### src/rtl/mlp_pair_sequencer.sv
// rtl/mlp_pair_sequencer.sv - buffers host nibble pairs and replays them into the MAC on start.
// Optional MLP_SEQ_REPLAY_EN keeps the buffered pairs after a run so the next start replays them.
module mlp_pair_sequencer #(
  parameter int DEPTH = 8,
  parameter int CW    = $clog2(DEPTH+1)
) (
  input  logic          clk,
  input  logic          rst_n,
  input  logic          load_valid,
  input  logic [7:0]    load_data,
  output logic          load_ready,
  input  logic          flush,
  input  logic          start,
  output logic          busy,
  output logic [3:0]    mac_i,
  output logic [3:0]    mac_w,
  output logic          mac_clear,
  input  logic [15:0]   acc_relu,
  output logic [15:0]   result,
  output logic          result_valid,
  output logic [CW-1:0] count
);

  localparam int AW = $clog2(DEPTH);
  localparam logic [CW-1:0] DEPTH_C = CW'(DEPTH);

  typedef enum logic [1:0] {IDLE, CLEAR, RUN, SETTLE} state_t;

  state_t        state, state_nxt;
  logic [7:0]    pair_buf [DEPTH];
  logic [CW-1:0] rd_ptr;
  logic [7:0]    cur_pair;
  logic          accept;

  assign cur_pair = pair_buf[rd_ptr[AW-1:0]];
  assign accept   = load_valid && load_ready;

  // Nibbles reach the MAC only in RUN so the free-running accumulator holds elsewhere.
  always_comb begin
    state_nxt  = state;
    load_ready = 1'b0;
    mac_clear  = 1'b0;
    mac_i      = 4'd0;
    mac_w      = 4'd0;
    busy       = (state != IDLE);
    case (state)
      IDLE: begin
        load_ready = (count < DEPTH_C) && !flush;
        if (start && (count != '0)) state_nxt = CLEAR;
      end
      CLEAR: begin
        mac_clear = 1'b1;
        state_nxt = RUN;
      end
      RUN: begin
        mac_i = cur_pair[3:0];
        mac_w = cur_pair[7:4];
        if (rd_ptr == count - CW'(1)) state_nxt = SETTLE;
      end
      SETTLE: state_nxt = IDLE;
      default: state_nxt = IDLE;
    endcase
  end

  always_ff @(posedge clk or negedge rst_n) begin
    if (!rst_n) begin
      state        <= IDLE;
      count        <= '0;
      rd_ptr       <= '0;
      result       <= 16'd0;
      result_valid <= 1'b0;
    end else begin
      state        <= state_nxt;
      result_valid <= 1'b0;
      case (state)
        IDLE: begin
          if (flush)       count <= '0;
          else if (accept) count <= count + CW'(1);
        end
        CLEAR: rd_ptr <= '0;
        RUN:   rd_ptr <= rd_ptr + CW'(1);
        SETTLE: begin
          result       <= acc_relu;
          result_valid <= 1'b1;
`ifndef MLP_SEQ_REPLAY_EN
          count        <= '0;
`endif
        end
        default: ;
      endcase
    end
  end

  // Pair storage carries no reset; only entries below count are ever read.
  always_ff @(posedge clk) begin
    if (accept) pair_buf[count[AW-1:0]] <= load_data;
  end

endmodule

### config.mk
export PLATFORM = ihp-sg13g2
export DESIGN_NAME = mlp_pair_sequencer
export DESIGN_NICKNAME = d
export VERILOG_FILES = /design/src/rtl/mlp_pair_sequencer.sv
export SDC_FILE = /design/constraint.sdc
export NUM_CORES = 1
export LEC_CHECK = 0
export BUFFER_PORTS_ARGS = -buffer_cell sg13g2_buf_2
export CAP_MARGIN = 20
export CORE_UTILIZATION = 60
export CTS_CLUSTER_DIAMETER = 30
export DETAILED_ROUTE_END_ITERATION = 10
export PLACE_DENSITY = 0.89
export SLEW_MARGIN = 10
export SYNTH_ARGS = -nofsm -noshare
export SYNTH_HDL_FRONTEND = slang
export SYNTH_SLANG_ARGS = --single-unit
### constraint.sdc
create_clock -name clk -period 2 [get_ports clk]
set_input_delay 0.3 -clock clk [delete_from_list [all_inputs] [get_ports clk]]
set_output_delay 0.3 -clock clk [all_outputs]
set_load 0.005 [all_outputs]
### ihp-sg13g2_excerpts/config.mk
# Excerpt of ihp-sg13g2/config.mk
# The design's config.mk overrides what is set with ?=.
export DONT_USE_CELLS += \
sg13g2_lgcp_1 \
sg13g2_sighold \
sg13g2_slgcp_1 \
sg13g2_dfrbp_2
export IO_PLACER_V ?= Metal2
export IO_PLACER_H ?= Metal3
export MIN_ROUTING_LAYER    ?= Metal2
export MAX_ROUTING_LAYER    ?= Metal5
### ihp-sg13g2_excerpts/tech.lef
# Excerpt of ihp-sg13g2/lef/sg13g2_tech.lef
LAYER Metal1
  TYPE ROUTING ;
  DIRECTION HORIZONTAL ;
  PITCH 0.42 ;
  WIDTH 0.16 ;
END Metal1
LAYER Metal2
  TYPE ROUTING ;
  DIRECTION VERTICAL ;
  PITCH 0.48 ;
  WIDTH 0.20 ;
END Metal2
LAYER Metal3
  TYPE ROUTING ;
  DIRECTION HORIZONTAL ;
  PITCH 0.42 ;
  WIDTH 0.20 ;
END Metal3
LAYER Metal4
  TYPE ROUTING ;
  DIRECTION VERTICAL ;
  PITCH 0.48 ;
  WIDTH 0.20 ;
END Metal4
LAYER Metal5
  TYPE ROUTING ;
  DIRECTION HORIZONTAL ;
  PITCH 0.42 ;
  WIDTH 0.20 ;
END Metal5
# Excerpt of ihp-sg13g2/lef/sg13g2_stdcell.lef
SITE CoreSite
  CLASS CORE ;
  SIZE 0.48 BY 3.78 ;
END CoreSite
### ihp-sg13g2_excerpts/setRC.tcl
# Excerpt of ihp-sg13g2/setRC.tcl
# Resistance in kohm and capacitance in pF, per um of wire. Final timing uses extracted values instead.
set_layer_rc -layer Metal2 -resistance 2.53519E-03 -capacitance 1.69121E-04
set_layer_rc -layer Metal3 -resistance 1.54329E-03 -capacitance 1.82832E-04
set_layer_rc -layer Metal4 -resistance 6.31424E-04 -capacitance 1.66454E-04
set_layer_rc -layer Metal5 -resistance 6.84051E-04 -capacitance 8.57431E-05
set_wire_rc -signal -resistance 2.07259E-03 -capacitance 1.73072E-04
set_wire_rc -clock -resistance 2.48603E-03 -capacitance 1.44812E-04
### ihp-sg13g2_excerpts/cells.lib
/* Excerpt of the cell library that the flow read, with its values unchanged. Cells: for some kinds
   of gate, the type with the most instances after synthesis of the first run. Some cells of the
   worst setup path after layout of the first run are included. Delay tables are given for some arcs
   of that path. The other tables are samples, cut to their first index points. Everything else is
   left out. */
/* ihp-sg13g2/lib/sg13g2_stdcell_typ_1p20V_25C.lib */
library (sg13g2_stdcell_typ_1p20V_25C) {
  delay_model : table_lookup;
  capacitive_load_unit (1,pf);
  leakage_power_unit : "1pW";
  time_unit : "1ns";
  voltage_unit : "1V";
  nom_temperature : 25;
  nom_voltage : 1.2;
  operating_conditions (sg13g2_stdcell_typ_1p20V_25C) {
    process : 1;
    temperature : 25;
    voltage : 1.2;
  }
  power_lut_template (POWER_7x7ds1) {
    variable_1 : input_transition_time;
    variable_2 : total_output_net_capacitance;
  }
  lu_table_template (TIMING_DELAY_7x7ds1) {
    variable_1 : input_net_transition;
    variable_2 : total_output_net_capacitance;
  }
  power_lut_template (passive_POWER_7x1ds1) {
    variable_1 : input_transition_time;
  }
  cell (sg13g2_a21oi_1) {
    area : 9.072;
    pin (Y) {
      direction : "output";
      function : "!((A1*A2)+B1)";
      max_capacitance : 0.3;
      timing () {
        related_pin : "A1";
        timing_sense : negative_unate;
        timing_type : combinational;
        cell_fall (TIMING_DELAY_7x7ds1) {
          index_1 ("0.0186, 0.0966, 0.174, 0.3294, 0.6408, 1.263, 2.5074");
          index_2 ("0.001, 0.0234, 0.039, 0.0648, 0.108, 0.18, 0.3");
          values ( \
            "0.0394872, 0.134277, 0.198303, 0.303911, 0.480465, 0.77393, 1.26324", \
            "0.0686326, 0.176287, 0.240891, 0.346468, 0.522885, 0.816986, 1.30587", \
            "0.0868663, 0.213236, 0.281434, 0.38842, 0.564757, 0.85844, 1.34795", \
            "0.112125, 0.271752, 0.351187, 0.467424, 0.647851, 0.941855, 1.43065", \
            "0.147382, 0.359059, 0.459309, 0.598676, 0.801644, 1.10879, 1.59943", \
            "0.194549, 0.483526, 0.615471, 0.796653, 1.04631, 1.40214, 1.92879", \
            "0.256659, 0.649864, 0.832757, 1.07519, 1.40579, 1.85542, 2.48437" \
          );
        }
      }
    }
    pin (A1) {
      direction : "input";
      capacitance : 0.00301392;
    }
    pin (A2) {
      direction : "input";
      capacitance : 0.00304949;
    }
    pin (B1) {
      direction : "input";
      capacitance : 0.00287829;
    }
  }
  cell (sg13g2_buf_1) {
    area : 7.2576;
    pin (X) {
      direction : "output";
      function : "A";
      max_capacitance : 0.3;
      timing () {
        related_pin : "A";
        timing_sense : positive_unate;
        timing_type : combinational;
        cell_rise (TIMING_DELAY_7x7ds1) {
          index_1 ("0.0186, 0.0966, 0.174, 0.3294, 0.6408, 1.263, 2.5074");
          index_2 ("0.001, 0.0234, 0.039, 0.0648, 0.108, 0.18, 0.3");
          values ( \
            "0.0497009, 0.115315, 0.158891, 0.230819, 0.350969, 0.551218, 0.884669", \
            "0.0829743, 0.149228, 0.192875, 0.26469, 0.385024, 0.585176, 0.91895", \
            "0.103788, 0.170779, 0.214343, 0.286279, 0.406452, 0.606907, 0.940268", \
            "0.132908, 0.202704, 0.246186, 0.317797, 0.437829, 0.63809, 0.971759", \
            "0.172056, 0.249008, 0.292117, 0.363637, 0.483223, 0.683356, 1.01661", \
            "0.224761, 0.315172, 0.358203, 0.429152, 0.5489, 0.747993, 1.08054", \
            "0.295565, 0.406667, 0.45348, 0.525325, 0.64542, 0.845755, 1.1786" \
          );
        }
      }
    }
    pin (A) {
      direction : "input";
      capacitance : 0.00226339;
    }
  }
  cell (sg13g2_dfrbpq_1) {
    area : 48.9888;
    cell_leakage_power : 510.516;
    pin (Q) {
      direction : "output";
      function : "IQ";
      max_capacitance : 0.3;
    }
    pin (CLK) {
      direction : "input";
      capacitance : 0.00276968;
      internal_power () {
        rise_power (passive_POWER_7x1ds1) {
          index_1 ("0.0186, 0.0966");
          values ( \
            "0.0110468, 0.0106605" \
          );
        }
      }
    }
    pin (D) {
      direction : "input";
      capacitance : 0.00141962;
    }
    pin (RESET_B) {
      direction : "input";
      capacitance : 0.00508666;
    }
    ff (IQ,IQN) {
      clear : "RESET_B'";
      clocked_on : "CLK";
      next_state : "D";
    }
  }
  cell (sg13g2_mux2_1) {
    area : 18.144;
    cell_leakage_power : 246.339;
    pin (X) {
      direction : "output";
      function : "(!S*A0)+(S*A1)";
      max_capacitance : 0.3;
      internal_power () {
        related_pin : "S";
        rise_power (POWER_7x7ds1) {
          index_1 ("0.0186, 0.0966, 0.174");
          index_2 ("0.001, 0.0234");
          values ( \
            "0.00907677, 0.00945737", \
            "0.00898543, 0.00934673", \
            "0.00895423, 0.00924473" \
          );
        }
      }
    }
    pin (A0) {
      direction : "input";
      capacitance : 0.00278055;
    }
    pin (A1) {
      direction : "input";
      capacitance : 0.00288461;
    }
    pin (S) {
      direction : "input";
      capacitance : 0.00505031;
    }
  }
  cell (sg13g2_nand2_1) {
    area : 7.2576;
    cell_leakage_power : 81.2456;
    pin (Y) {
      direction : "output";
      function : "!(A*B)";
      max_capacitance : 0.3;
      timing () {
        related_pin : "B";
        timing_sense : negative_unate;
        timing_type : combinational;
        cell_rise (TIMING_DELAY_7x7ds1) {
          index_1 ("0.0186, 0.0966, 0.174, 0.3294, 0.6408, 1.263, 2.5074");
          index_2 ("0.001, 0.0234, 0.039, 0.0648, 0.108, 0.18, 0.3");
          values ( \
            "0.0264791, 0.090237, 0.133536, 0.204924, 0.324401, 0.523744, 0.855106", \
            "0.0522366, 0.133473, 0.178013, 0.249646, 0.36911, 0.568743, 0.899858", \
            "0.0659379, 0.1681, 0.217453, 0.29175, 0.411651, 0.610547, 0.942475", \
            "0.0840519, 0.222351, 0.284003, 0.369849, 0.497313, 0.699015, 1.03054", \
            "0.106256, 0.301444, 0.384298, 0.495999, 0.649235, 0.869541, 1.20945", \
            "0.131124, 0.403961, 0.522651, 0.673976, 0.877915, 1.15026, 1.53505", \
            "0.154918, 0.530652, 0.699457, 0.919187, 1.20134, 1.57142, 2.06205" \
          );
        }
      }
    }
    pin (A) {
      direction : "input";
      capacitance : 0.00288593;
    }
    pin (B) {
      direction : "input";
      capacitance : 0.00297812;
    }
  }
}
After elaboration in Yosys (flattened, before gate mapping)
Memory sizes are Yosys's and may differ from the RTL's.
Index checks and enable logic that the tools add are counted.

operators by class
  multiplexer cells = 14
  equal/unequal tests = 7
  magnitude comparators = 1
  add/subtract/negate cells = 3
  reduce and logical (&&, ||, !) cells = 11

operators by type and width
  cell                                                count
  two-way mux 4 bit                                   4
  case mux 4 bit (2 select lines)                     2
  adder 4 x 1 -> 4 bit (second input constant)        2
  case mux 2 bit (4 select lines)                     1
  nonzero test 2 bit                                  3
  two-way mux 1 bit                                   5
  == test 2 bit (second input constant)               2
  == test 4 bit                                       1
  less-than comparator 4 bit (second input constant)  1
  two-way mux 2 bit                                   2
  inequality test 2 bit (second input constant)       2
  AND reduction 2 bit                                 2
  nonzero test 4 bit                                  1
  subtractor 4 x 1 -> 4 bit (second input constant)   1
  logical AND 1 bit                                   3
  inequality test 3 bit (second input constant)       1
  == test 2 x 1 -> 1 bit (second input constant)      1
  logical NOT 2 bit                                   1
  logical NOT 1 bit                                   1

storage, ports and cells
  bits in registers = 27
  bits in writable memories = 64
  bits of input ports = 29
  memories kept = 1
  output and inout bits = 32

memories
  name      words  width  rd ports  clocked after memory_dff  write ports  line  text
  pair_buf  8      8      1         0                         1            30    logic [7:0] pair_buf [DEPTH];

Logic depth before layout (Yosys ltp)
Gate-level depths: netlist of the first run.

  word-level depth = 7
  depth in mapped cells = 6

Worst setup path after synthesis of the first run
No wires, ideal clock.

  kind = input to register
  start point = input load_valid
  end point = memory pair_buf[0][0]
  arrival time = 1187 ps
  stages = 4
  path buffers = 0
  setup slack = 691 ps
  library setup time = 122 ps
  cell sequence = nor2b_2 nand3_1 nor4_2 mux2_1

between the ends
  longest elaborated chain between the ends = 3

ends and longest elaborated chain
  item                                     line  text
  from (decl)                              9     input logic load_valid,
  logical AND 1 bit                        36    assign accept = load_valid && load_ready;
  two-way mux 1 bit                        96    if (accept) pair_buf[count[AW-1:0]] <= load_data;
  two-way mux 1 bit (not written as such)  96
  to (decl)                                30

Every way passes these cells.

Worst setup path in the final report of the first run
  start point = register rd_ptr[2]
  end point = output mac_w[0]

between the ends
  longest elaborated chain between the ends = 2

ends and longest elaborated chain
  item                     line  text
  from (decl)              31    logic [CW-1:0] rd_ptr;
  from (signal assigned)   81    RUN: rd_ptr <= rd_ptr + CW'(1);
  memory read (8 x 8 bit)  n/a
  two-way mux 4 bit        46    case (state)
  to (decl)                16    output logic [3:0] mac_w,

Every way passes these cells.

The excerpt's cells in the synthesized netlist of the first run
cells by type
  library cell                   count  area of all instances (µm²)
  dfrbpq_1                       91     4458.0
  mux2_1                         83     1506.0
  nand2_1                        16     116.1
  a21oi_1                        13     117.9
  buf_1                          12     87.1
  types not in the excerpt (23)  99     1438.7
  total                          314    7723.8

Cell delays on the worst setup path of the routed design of the first run
With extracted wires. A load is pins plus wire; the timer also models wire resistance, so a delay can differ from the table's value at that load.

start of the path
  kind = register to output
  launch clock arrival = 0.3302 ns

arcs
  library cell  arc       transitions   wire delay to the input (ns)  slew at the input (ns)  fanout  load capacitance (pF)  cell delay (ns)  output arrival (ns)
  dfrbpq_1      CLK to Q  rise to rise  0.0000                        0.0337                  5       0.0323                 0.2532           0.5834
  buf_1         A to X    rise to rise  0.0004                        0.1365                  6       0.0741                 0.3006           0.8844
  mux4_1        S0 to X   rise to fall  0.0011                        0.3050                  1       0.0054                 0.3066           1.1921
  nand2_1       B to Y    fall to rise  0.0001                        0.0494                  1       0.0046                 0.0481           1.2403
  a21oi_1       A1 to Y   rise to fall  0.0000                        0.0451                  1       0.0052                 0.0681           1.3084
  buf_2         A to X    fall to fall  0.0001                        0.0532                  1       0.0109                 0.0904           1.3989

end of the path
  arrival time = 1.3992 ns
  required time = 1.7000 ns
  setup slack = 0.3008 ns

==> summary.txt, run 1 <==
Clocking
  – Clock Pin Slew Worst Setup and Hold Paths: 0.04 ns
  – Post-CTS Repair Setup Buffers: 0
  – CTS tree: done
  – Worst-Skew Late Latency: 0.34 ns
  – Post-CTS sizing: 0
  – CTS max path bufs: 2
  – CTS buffer count: 17
  – Post-CTS Hold Fix Bufs: 0
  – Clk sinks: 91
  – H-tree Lvls: 4
  – Root buf cell: buf_4

Critical path
  – Data arrival time of the critical path: between 1 and 1.5 ns
  – Critical path buffers and inverters: 2
  – Worst-path cell chain: buf_1, mux4_1, nand2_1, a21oi_1, buf_2
  – Crit-path max cell delay: 0.31 ns
  – Crit-path slowest cell: mux4_1
  – Critical Path Fanout Max: 6
  – Setup crit end kind: output pin
  – Kind of cell adding the most delay to the critical path: buffers and inverters
  – Crit Path Class: flip-flop to output pin
  – Worst setup SP type: flip-flop
  – Critical Path RT: 1.70 ns

Route
  – Wire per inst: ~28 um
  – Routed via count: 2814
  – Vias per cell: around 6
  – ANT nets after route: 0
  – DRT iter0 DRCs: 151
  – Final WL: approximately 13000 um
  – Detailed Routing Iterations Pass 1: 4
  – # DRC: 0

Place
  – Dpl hpwl: around 9600 um
  – RD Place Congestion: 0.457
  – IO buf count: 60

Floorplanning
  – Die ar.: 22000 sq um
  – # rows: 29
  – Core ar.: 12400 sq um
  – # Taps: 0
  – Die Width: roughly 150 um
  – Initial core utilization: ~62%
  – Die Y: 148 um
  – Io pins: 61

Logic synthesis
  – Seq/Total Area, Yosys: 57.7%
  – Simple-gate share of the synthesized area: 8.15%
  – Share of the synthesized area in the top cell type: 57.7%
  – Xor/xnor share of the synthesized area: 0.564%
  – Synth top area cells: dfrbpq_1, mux2_1, mux4_1
  – Largest family of logic cells by synthesized area: multiplexers
  – Compound-gate portion of the synthesized area: around 3.8%
  – Yosys top cell by area: dfrbpq_1
  – Mapped cell area: 7720 sq um
  – Post-synthesis mux area share: 27.4%
  – Count of state elements after synthesis: 91
  – Synthesized instance count: 314
  – Yosys warning count: 1
  – Synthesized area per cell: about 25 sq um
  – Synth unique cells: 28

STA
  – Post-layout min period: 1.70 ns
  – Final Max Slew Viols: 0
  – Max Freq: 0.589 GHz
  – RSZ-0062 raised after global routing: no
  – Worst hold slack: 0.144 ns
  – Clock Skew: 0.00549 ns
  – Tcrit/Tclk final: 85.0%
  – Worst slew pin tran: 0.364 ns
  – Sum of negative setup slack: 0 ns
  – Final hold violations: 0
  – # setup viols final: 0
  – Max_slew headroom: a little under nine tenths
  – Max-fanout violation count: 1

Job
  – Max Cap Violations: 0

Cells and area
  – Register area: 4460 sq um
  – Multi-input gate area: slightly above 3000 sq um
  – # fillers: between 500 and 600
  – Nets: roughly 500
  – N_diodes: 0
  – Area grow syn2layout: 19.1%
  – Share of layout cells above drive strength 1: 18.8%

Global route
  – Antenna violations before repair: 0
  – First-pass GRT wire length: 20800 um
  – GRT Residual Overflow: 0
  – Tot GR Track Use: 8.53%
  – Largest net degree at the start of global routing: 17
  – Vias in the first global route: 2960

Power and ir drop
  – Lkg Pwr: 259 nW
  – Power Density: 682 nW/um^2
  – Max IR drop VDD: ~6.4 mV
  – Total power: 0.00628 W

Hold path
  – Hold/Removal Path Class: primary input to flip-flop

Status
  – Outcome: finished with violations
  – Failing checks: fanout limit
layer usage:
metal | vias to the layer above | global-route usage [%] | wire length (um) | share of wire, %
Metal4 | 0 | 0 | 257 | 1.9
Metal5 | - | 0 | 0 | 0
Metal3 | 40 | 13.3 | 5980 | 45
Metal1 | 1463 | - | - | -
Metal2 | 1311 | 21.8 | 7080 | 53
final timing paths:
kind,depth (start not counted),startpoint,to,slack (ns)
setup / recovery,5,rd_ptr[2],mac_w[0],0.30
hold / removal,3,start,state[0],0.14
setup reg to reg,5,state[0],pair_buf[6][0],0.47
hold reg to reg,1,pair_buf[4][4],pair_buf[4][4],0.32
max in group asynchronous,3,rst_n,result[9],1.35
min in group asynchronous,1,rst_n,count[1],0.19
worst reg2reg max path: stages, from the launching register on:
cell and delay, ns:
dfrbpq_1 0.26, inv_4 0.05, buf_1 0.14, nand4_1 0.32, nor2_2 0.39, mux2_1 0.25
registers in the layout, indices dropped and copies added, names as in the netlist:
| name | cells |
|---|---|
| count | 4 |
| pair_buf | 64 |
| rd_ptr | 4 |
| result | 16 |
| result_valid | 1 |
| state | 2 |
through the flow:
step / utilization, % / std cells / setup WS [ns] / area (sq um)
after floorplan: - / 377 / 0.691 / 8180
after global placement: 71.0 / 447 / 0.451 / 8780
after detailed placement: 71.0 / 447 / 0.425 / 8780
after CTS: 74.4 / 469 / 0.277 / 9200
after global routing: 74.4 / 469 / 0.179 / 9200
final: 74.4 / 469 / 0.301 / 9200
cells by family (layout without fill, tap and decap cells):
group | count (synthesis) | after routing
compound gates | 31 | 31
xor+xnor | 3 | 3
buf+inv | 21 | 113
flops | 91 | 91
mux | 99 | 99
other cells | 1 | 64
simple gates | 68 | 68
cells in the final DEF, fill, tap and decap left out:
cell / instances
tiehi: 64
dfrbpq_1: 91
a21o_1: 2
nor2_2: 4
inv_4: 1
o21ai_1: 13
buf_4: 1
nor4_2: 1
inv_1: 8
a21oi_1: 13
a22oi_1: 3
nand2_1: 16
nor4_1: 1
nand4_1: 3
nor2b_2: 1
buf_1: 25
nand3_1: 6
nor2_1: 5
nor3_1: 3
and2_1: 2
nor2b_1: 9
buf_8: 16
nor3_2: 2
xor2_1: 3
or4_1: 1
mux2_1: 83
buf_2: 62
mux4_1: 16
nand2b_1: 14
where the power goes:
group	switching, W	internal [W]	total, W
Combinational	0.000688	0.00100	0.00169
Sequential	0.000234	0.00328	0.00351
Clock	0.000460	0.000611	0.00107
cell type report:
| cell class | instances | share of cell area (%) |
|---|---|---|
| sequential | 91 | 48.5 |
| multi-input combinational | 201 | 33.5 |
| timing repair buffer | 87 | 8.09 |
| tie | 64 | 5.05 |
| clock buffer | 17 | 4.26 |
| clock inverter | 5 | 0.296 |
| inverter | 4 | 0.296 |
cell usage after synthesis (all sizes together):
cell type and n:
dfrbpq 91, mux2 83, buf 17, mux4 16, nand2 16, nand2b 14
a21oi 13, o21ai 13, nor2b 10, nor2 9, nand3 6, nor3 5
inv 4, a22oi 3, nand4 3, xor2 3, a21o 2, and2 2
nor4 2, or4 1, tiehi 1
Note: power is estimated with default switching activity, not from simulation.
==> inputs of run 2 (changes only) <==
--- a/config.mk
+++ b/config.mk
@@ -7,10 +7,10 @@
 export LEC_CHECK = 0
 export BUFFER_PORTS_ARGS = -buffer_cell sg13g2_buf_2
 export CAP_MARGIN = 20
-export CORE_UTILIZATION = 60
+export CORE_UTILIZATION = 57
 export CTS_CLUSTER_DIAMETER = 30
 export DETAILED_ROUTE_END_ITERATION = 10
-export PLACE_DENSITY = 0.89
+export PLACE_DENSITY = 0.86
 export SLEW_MARGIN = 10
 export SYNTH_ARGS = -nofsm -noshare
 export SYNTH_HDL_FRONTEND = slang
==> constraint.sdc (replaced) <==
create_clock -name clk -period 1.75 [get_ports clk]
set_input_delay 0.2625 -clock clk [delete_from_list [all_inputs] [get_ports clk]]
set_output_delay 0.2625 -clock clk [all_outputs]
set_load 0.005 [all_outputs]
==> run 2 against run 1 <==
  * The run still ends with fanout limit unresolved
  * Final cell count unchanged
  * Global-route usage is 0.65 points lower
  * First-iteration DRC count down 6.6%
  * Clock skew about the same
  * Via count is 0.71% lower
  * Sequential share of layout area hardly changed
  * Critical endpoint is now mac_w[3]
==> summary.txt, run 2 (synthesis results as in run 1) <==
Status
  – Failing checks: fanout limit
  – Outcome: finished with violations

STA
  – # setup viols final: 0 (unchanged)
  – RSZ-0062 raised after global routing: no
  – Max Freq: 0.617 GHz
  – Final Max Slew Viols: 0 (unchanged)
  – Max-fanout violation count: 1 (unchanged)
  – Clock Skew: 0.00534 ns (-0.000150 ns)
  – Sum of negative setup slack: 0 ns (unchanged)
  – Final hold violations: 0 (unchanged)
  – Worst hold slack: 0.110 ns (-0.0347 ns)
  – Max_slew headroom: 85.8% (+0.37 points)
  – Tcrit/Tclk final: ~93%
  – Worst slew pin tran: 0.355 ns (-0.00936 ns)
  – Post-layout min period: 1.62 ns

Global route
  – Antenna violations before repair: 0 (unchanged)
  – Vias in the first global route: 3020 (+2.0%)
  – First-pass GRT wire length: 20400 um (-1.8%)
  – Largest net degree at the start of global routing: 17 (unchanged)
  – GRT Residual Overflow: 0 (unchanged)
  – Tot GR Track Use: 7.87% (-0.65 points)

Floorplanning
  – Die Width: 151 um (+2.0%)
  – Initial core utilization: 58.9% (-3.6 points)
  – # Taps: 0 (unchanged)
  – Io pins: 61 (unchanged)
  – Core ar.: 13100 sq um (+6.1%)
  – Die ar.: 22900 sq um (+4.0%)
  – # rows: 30 (+3.4%)
  – Die Y: 151 um (+2.0%)

Clocking
  – H-tree Lvls: 4 (unchanged)
  – CTS buffer count: 17 (unchanged)
  – Worst-Skew Late Latency: 0.34 ns (about the same)
  – CTS max path bufs: 2 (unchanged)
  – Post-CTS Repair Setup Buffers: 0 (unchanged)
  – Post-CTS Hold Fix Bufs: 0 (unchanged)
  – Post-CTS sizing: 0 (unchanged)
  – Root buf cell: buf_4
  – CTS tree: done
  – Clk sinks: 91 (unchanged)
  – Clock Pin Slew Worst Setup and Hold Paths: 0.04 ns (about the same)

Critical path
  – Worst reg2reg path depth: 4 (-1)
  – Data arrival time of the critical path: 1.36 ns (-0.04 ns)
  – Worst r2r src: state[1]
  – Crit path launch: rd_ptr[2]
  – Worst setup SP type: flip-flop
  – Critical R2R Capture: pair_buf[6][6]
  – Register-to-register setup slack: 0.33 ns (-0.14 ns)
  – Critical Path Fanout Max: 8 (+2)
  – Critical Path RT: 1.49 ns (-0.21 ns)
  – Crit Path Class: flip-flop to output pin
  – Setup crit end kind: output pin

Route
  – Metal2 WL: 6550 um (-7.5%)
  – Detailed Routing Iterations Pass 1: 4 (unchanged)
  – Final WL: 12900 um (-3.2%)
  – Metal3 routed WL: 6160 um (+3.0%)
  – Wire per inst: 27.5 um (-3.2%)
  – ANT nets after route: 0 (unchanged)
  – Vias per cell: 5.96 (-0.71%)
  – Routed via count: 2794 (-0.71%)
  – Metal4 WL: 174 um (-32%)
  – # DRC: 0 (unchanged)
  – DRT iter0 DRCs: 141 (-6.6%)

Cells and area
  – Final Non-Filler Cells: 469 (unchanged)
  – Multi-input gate area: 3080 sq um (unchanged)
  – Nets: 495 (unchanged)
  – Leading cell type in the layout, fill and taps excluded: dfrbpq_1
  – Share of layout cells above drive strength 1: 19.0% (+0.21 points)
  – Area grow syn2layout: 19.1% (about the same)
  – Post-route cell area: 9200 sq um (about the same)
  – # fillers: 546 (+7.3%)
  – N_diodes: 0 (unchanged)
  – Register area: 4460 sq um (unchanged)
  – Most frequent cells in the layout: dfrbpq_1, mux2_1, tiehi, buf_2, buf_1
  – Max reg flops: 64 (unchanged)

Place
  – Cells after DPL: 447 (unchanged)
  – Post-DP Area: 8780 sq um (about the same)
  – IO buf count: 60 (unchanged)
  – RD Place Congestion: 0.538 (+18%)
  – Dpl hpwl: 9360 um (-2.1%)

Power and ir drop
  – Max IR drop VDD: 11.6 mV (+82%)
  – Lkg Pwr: 310 nW (+20%)
  – Power Density: 776 nW/um^2 (+14%)
  – Total power: 0.00713 W (+14%)

Hold path
  – Hold/Removal Path Class: primary input to flip-flop
  – Min-Delay Startpoint: start
  – Worst hold path cell count: 3 (unchanged)
  – Worst Hold End: state[0]

Job
  – Max Cap Violations: 0 (unchanged)
run 2: cell types whose count changed in the layout (fill, tap and decap cells not counted):
cell,change
buf_1,-1
buf_2,+1
run 2: cell type report:
class	count	share of cell area, %
multi-input combinational	201	33.5
clock buffer	17	4.26
tie	64	5.05
clock inverter	5	0.296
inverter	4	0.296
timing repair buffer	87	8.11
sequential	91	48.5
run 2: critical path: stages, from the launching register on:
cell and delay, ns:
dfrbpq_1 0.26, buf_2 0.26, mux4_1 0.30, nand2b_1 0.05, a21oi_1 0.07, buf_2 0.09
run 2: how the worst max path moves through the flow:
stage,to,slack [ns],cells after the start
floorplan,pair_buf[0][0],0.48,4
global placement,pair_buf[5][7],0.27,5
detailed placement,pair_buf[6][3],0.23,5
CTS,mac_w[3],0.12,5
global route,mac_w[3],0.04,5
finish,mac_w[3],0.13,5
run 2: layer usage:
layer   part of all wire (%)  GRT usage (%)
Metal5                     0              0
Metal4                   1.4              0
Metal3                    48           13.4
Metal2                    51           18.7
run 2: through the flow:
step                worst slack [ns]  util [%]
finish                         0.130      70.1
global route                  0.0384      70.1
CTS                            0.116      70.1
detailed placement             0.233      66.9
global placement               0.266      66.9
floorplan                      0.478         -
run 2: power by group:
group	total [W]	switching [W]	internal [W]
logic	0.00190	0.000759	0.00114
clock network	0.00121	0.000510	0.000698
registers	0.00402	0.000273	0.00375
==> inputs of run 3 (changes only) <==
--- a/config.mk
+++ b/config.mk
@@ -5,12 +5,13 @@
 export SDC_FILE = /design/constraint.sdc
 export NUM_CORES = 1
 export LEC_CHECK = 0
+export ABC_AREA = 1
 export BUFFER_PORTS_ARGS = -buffer_cell sg13g2_buf_2
 export CAP_MARGIN = 20
 export CORE_UTILIZATION = 57
 export CTS_CLUSTER_DIAMETER = 30
 export DETAILED_ROUTE_END_ITERATION = 10
-export PLACE_DENSITY = 0.86
+export PLACE_DENSITY = 0.85
 export SLEW_MARGIN = 10
 export SYNTH_ARGS = -nofsm -noshare
 export SYNTH_HDL_FRONTEND = slang
==> run 3 against run 2 <==
  * The flow still finishes with violations (fanout limit)
  * Final cell count grew 33%
  * Wire length rose by 16%
  * Die area up 0.47%
  * Global-route usage grew 1.3 points
  * Setup slack got worse by 0.019 ns
  * Flip-flop and latch count is the same
  * Clock power about the same
  * Highest routed layer is now Metal5
  * Sequential share of layout area is 0.50 points lower
  * Synthesized cell count grew 46%
  * Register-to-register slack better by 0.03 ns
  * Sequential power grew 1%
  * Total power increased by 1.2%
==> summary.txt, run 3 <==
Status
  – Outcome: finished with violations
  – Failing checks: fanout limit

Critical path
  – Crit Path Class: flip-flop to output pin
  – Setup crit end kind: output pin
  – Worst-path cell chain: buf_1, buf_2, mux2_1, a22oi_1, a21oi_1, buf_2
  – Critical Path Most Common Cell: buf_2
  – Critical Path Fanout Max: 8 (unchanged)
  – Data arrival time of the critical path: 1.38 ns (+0.02 ns)
  – Worst r2r src: state[0]
  – Worst setup SP type: flip-flop
  – Kind of cell adding the most delay to the critical path: buffers and inverters
  – Crit-path slowest cell: mux2_1
  – Critical path buffers and inverters: 3 (+1)
  – Crit path launch: rd_ptr[2]
  – Crit-path max cell delay: 0.19 ns (-0.11 ns)
  – Critical Path RT: 1.49 ns (about the same)

Logic synthesis
  – Yosys top cell by area: dfrbpq_1
  – Count of state elements after synthesis: 91 (unchanged)
  – Share of the synthesized area in the top cell type: 57.4% (-0.35 points)
  – Synth top area cells: dfrbpq_1, o21ai_1, nand2_1
  – Ys flop type: dfrbpq_1
  – Mapped cell area: 7770 sq um (+0.61%)
  – Synthesized area per cell: 16.9 sq um (-31%)
  – Seq/Total Area, Yosys: 57.4% (-0.35 points)
  – Most common cell in the netlist: dfrbpq_1
  – Synth unique cells: 24 (-14%)
  – Top cells by count, synth: dfrbpq_1, o21ai_1, nand2_1, inv_1, a21oi_1
  – Synthesized instance count: 459 (+46%)
  – Yosys warning count: 1 (unchanged)

Floorplanning
  – Die Y: 152 um (+0.23%)
  – Die ar.: 23000 sq um (+0.47%)
  – Initial core utilization: 59.0% (+0.11 points)
  – # rows: 30 (unchanged)
  – # Taps: 0 (unchanged)
  – Core ar.: 13200 sq um (+0.41%)
  – Io pins: 61 (unchanged)
  – Die Width: 152 um (+0.23%)

Power and ir drop
  – Switch share: 25.9% (+4.3 points)
  – Seq pwr share: 56.6% (+0.2 points)
  – Comb pwr share: 26.6% (about the same)
  – Sw Pwr: 0.00187 W (+21%)
  – Lkg Pwr: 296 nW (-4.7%)
  – Max IR drop VDD: 14.5 mV (+25%)
  – Total power: 0.00722 W (+1.2%)
  – Power Density: 777 nW/um^2 (+0.11%)
  – Internal power: 0.00535 W (-4.4%)
  – Clk pwr share: 16.8% (about the same)

STA
  – Post-layout min period: 1.64 ns (+0.0191 ns)
  – Final hold violations: 0 (unchanged)
  – Max-fanout violation count: 1 (unchanged)
  – RSZ-0062 raised after global routing: no
  – # setup viols final: 0 (unchanged)
  – Clock Skew: 0.00305 ns (-0.00229 ns)
  – Tcrit/Tclk final: 93.7% (+1.1 points)
  – Sum of negative setup slack: 0 ns (unchanged)
  – Worst slew pin tran: 0.230 ns (-0.125 ns)
  – Max_slew headroom: 90.8% (+5.0 points)
  – Max Freq: 0.610 GHz (-1.2%)
  – Final Max Slew Viols: 0 (unchanged)
  – Setup WS post-layout: 0.111 ns (-0.0191 ns)

Route
  – Final WL: 15000 um (+16%)
  – Detailed Routing Iterations Pass 1: 4 (unchanged)
  – DRT iter0 DRCs: 273 (+94%)
  – Routed via count: 3633 (+30%)
  – Wire per inst: 24.1 um (-12%)
  – # DRC: 0 (unchanged)
  – Vias per cell: 5.84 (-2.0%)
  – ANT nets after route: 0 (unchanged)

Place
  – Cells after DPL: 600 (+34%)
  – Dpl hpwl: 11600 um (+24%)
  – Setup WS pre-CTS: 0.340 ns (+0.107 ns)
  – RD Place Congestion: 0.544 (+1.1%)
  – IO buf count: 60 (unchanged)

Global route
  – Antenna violations before repair: 0 (unchanged)
  – Tot GR Track Use: 9.13% (+1.3 points)
  – Vias in the first global route: 3616 (+20%)
  – Largest net degree at the start of global routing: 17 (unchanged)
  – First-pass GRT wire length: 23800 um (+17%)
  – GRT Residual Overflow: 0 (unchanged)

Clocking
  – Post-CTS Repair Setup Buffers: 0 (unchanged)
  – Root buf cell: buf_4
  – Clock Pin Slew Worst Setup and Hold Paths: 0.04 ns (about the same)
  – Clk sinks: 91 (unchanged)
  – H-tree Lvls: 4 (unchanged)
  – CTS buffer count: 17 (unchanged)
  – Worst-Skew Late Latency: 0.34 ns (about the same)
  – CTS max path bufs: 2 (unchanged)
  – CTS tree: done

Cells and area
  – Leading cell type in the layout, fill and taps excluded: dfrbpq_1
  – Finished Core Util: 70.6% (+0.44 points)
  – N_diodes: 0 (unchanged)
  – Nets: 648 (+31%)
  – Most frequent cells in the layout: dfrbpq_1, o21ai_1, nand2_1, tiehi, buf_2
  – Max reg flops: 64 (unchanged)
  – Share of layout cells above drive strength 1: 15.4% (-3.5 points)
  – Final Non-Filler Cells: 622 (+33%)
  – Area grow syn2layout: 19.6%

Job
  – Max Cap Violations: 0 (unchanged)

Hold path
  – Min-Delay Startpoint: start
  – Hold/Removal Path Class: primary input to flip-flop
-- run 3: tightest hold or removal path: cells and delay by family --
family	cells	cell delay [ns]
buf+inv	1	0.06
simple gates	2	0.08
-- run 3: metrics by stage --
step | cell area, sq um | hold WS [ns]
floorplan | 8230 | 0.266
global placement | 8870 | 0.278
detailed placement | 8870 | 0.279
CTS | 9290 | 0.0982
global route | 9290 | 0.0862
finish | 9290 | 0.105
-- run 3: power groups by stage --
stage	Clock (W)	Sequential (W)	Combinational, W
after floorplan	0	0.00401	0.00124
after global placement	0	0.00407	0.00181
after detailed placement	0	0.00411	0.00187
after CTS	0.00124	0.00408	0.00191
after global routing	0.00132	0.00414	0.00213
final	0.00121	0.00408	0.00192
-- run 3: final timing paths --
kind	cells after the start	slack, ns	end
min in group asynchronous	1	0.17	count[2]
setup / recovery	6	0.11	mac_w[1]
hold / removal	3	0.10	state[0]
setup reg to reg	8	0.36	pair_buf[4][0]
hold reg to reg	2	0.29	pair_buf[6][2]
max in group asynchronous	2	1.28	rd_ptr[2]
-- run 3: kinds of logic (layout without fill, tap and decap cells) --
| group | Yosys count | count (layout) | share of synthesized area, % |
|---|---|---|---|
| buffers and inverters | 62 | 162 | 5.63 |
| AND/OR/NAND/NOR | 151 | 151 | 15.6 |
| flip-flops | 91 | 91 | 57.4 |
| XOR/XNOR | 4 | 4 | 0.747 |
| AO/OA/AOI/OAI | 128 | 128 | 15.4 |
| other | 1 | 64 | 0.0934 |
| multiplexers | 22 | 22 | 5.14 |
-- run 3: routing by layer --
layer   vias up  share of wire (%)  global-route usage, %  wire length (um)
Metal2     1660                 52                   23.8              7760
Metal3      116                 44                   13.8              6580
Metal5        -              0.060                      0                 9
Metal4        4                4.3                  0.118               645
Metal1     1853                  -                      -                 -
-- run 3: layout make-up --
cell class                      instances  area (sq um)
Sequential cell                        91          4460
Clock buffer                           17           392
Multi-Input combinational cell        305          2880
Timing Repair Buffer                   96           826
Tie cell                               64           464
Fill cell                             615          3880
Clock inverter                          5          27.2
Inverter                               44           250
-- run 3: timing repair --
item	in CTS	in global routing
resized for setup	1	2
endpoints found under the setup margin	2	7
hold endpoints to repair	0	0
hold buffers	0	0
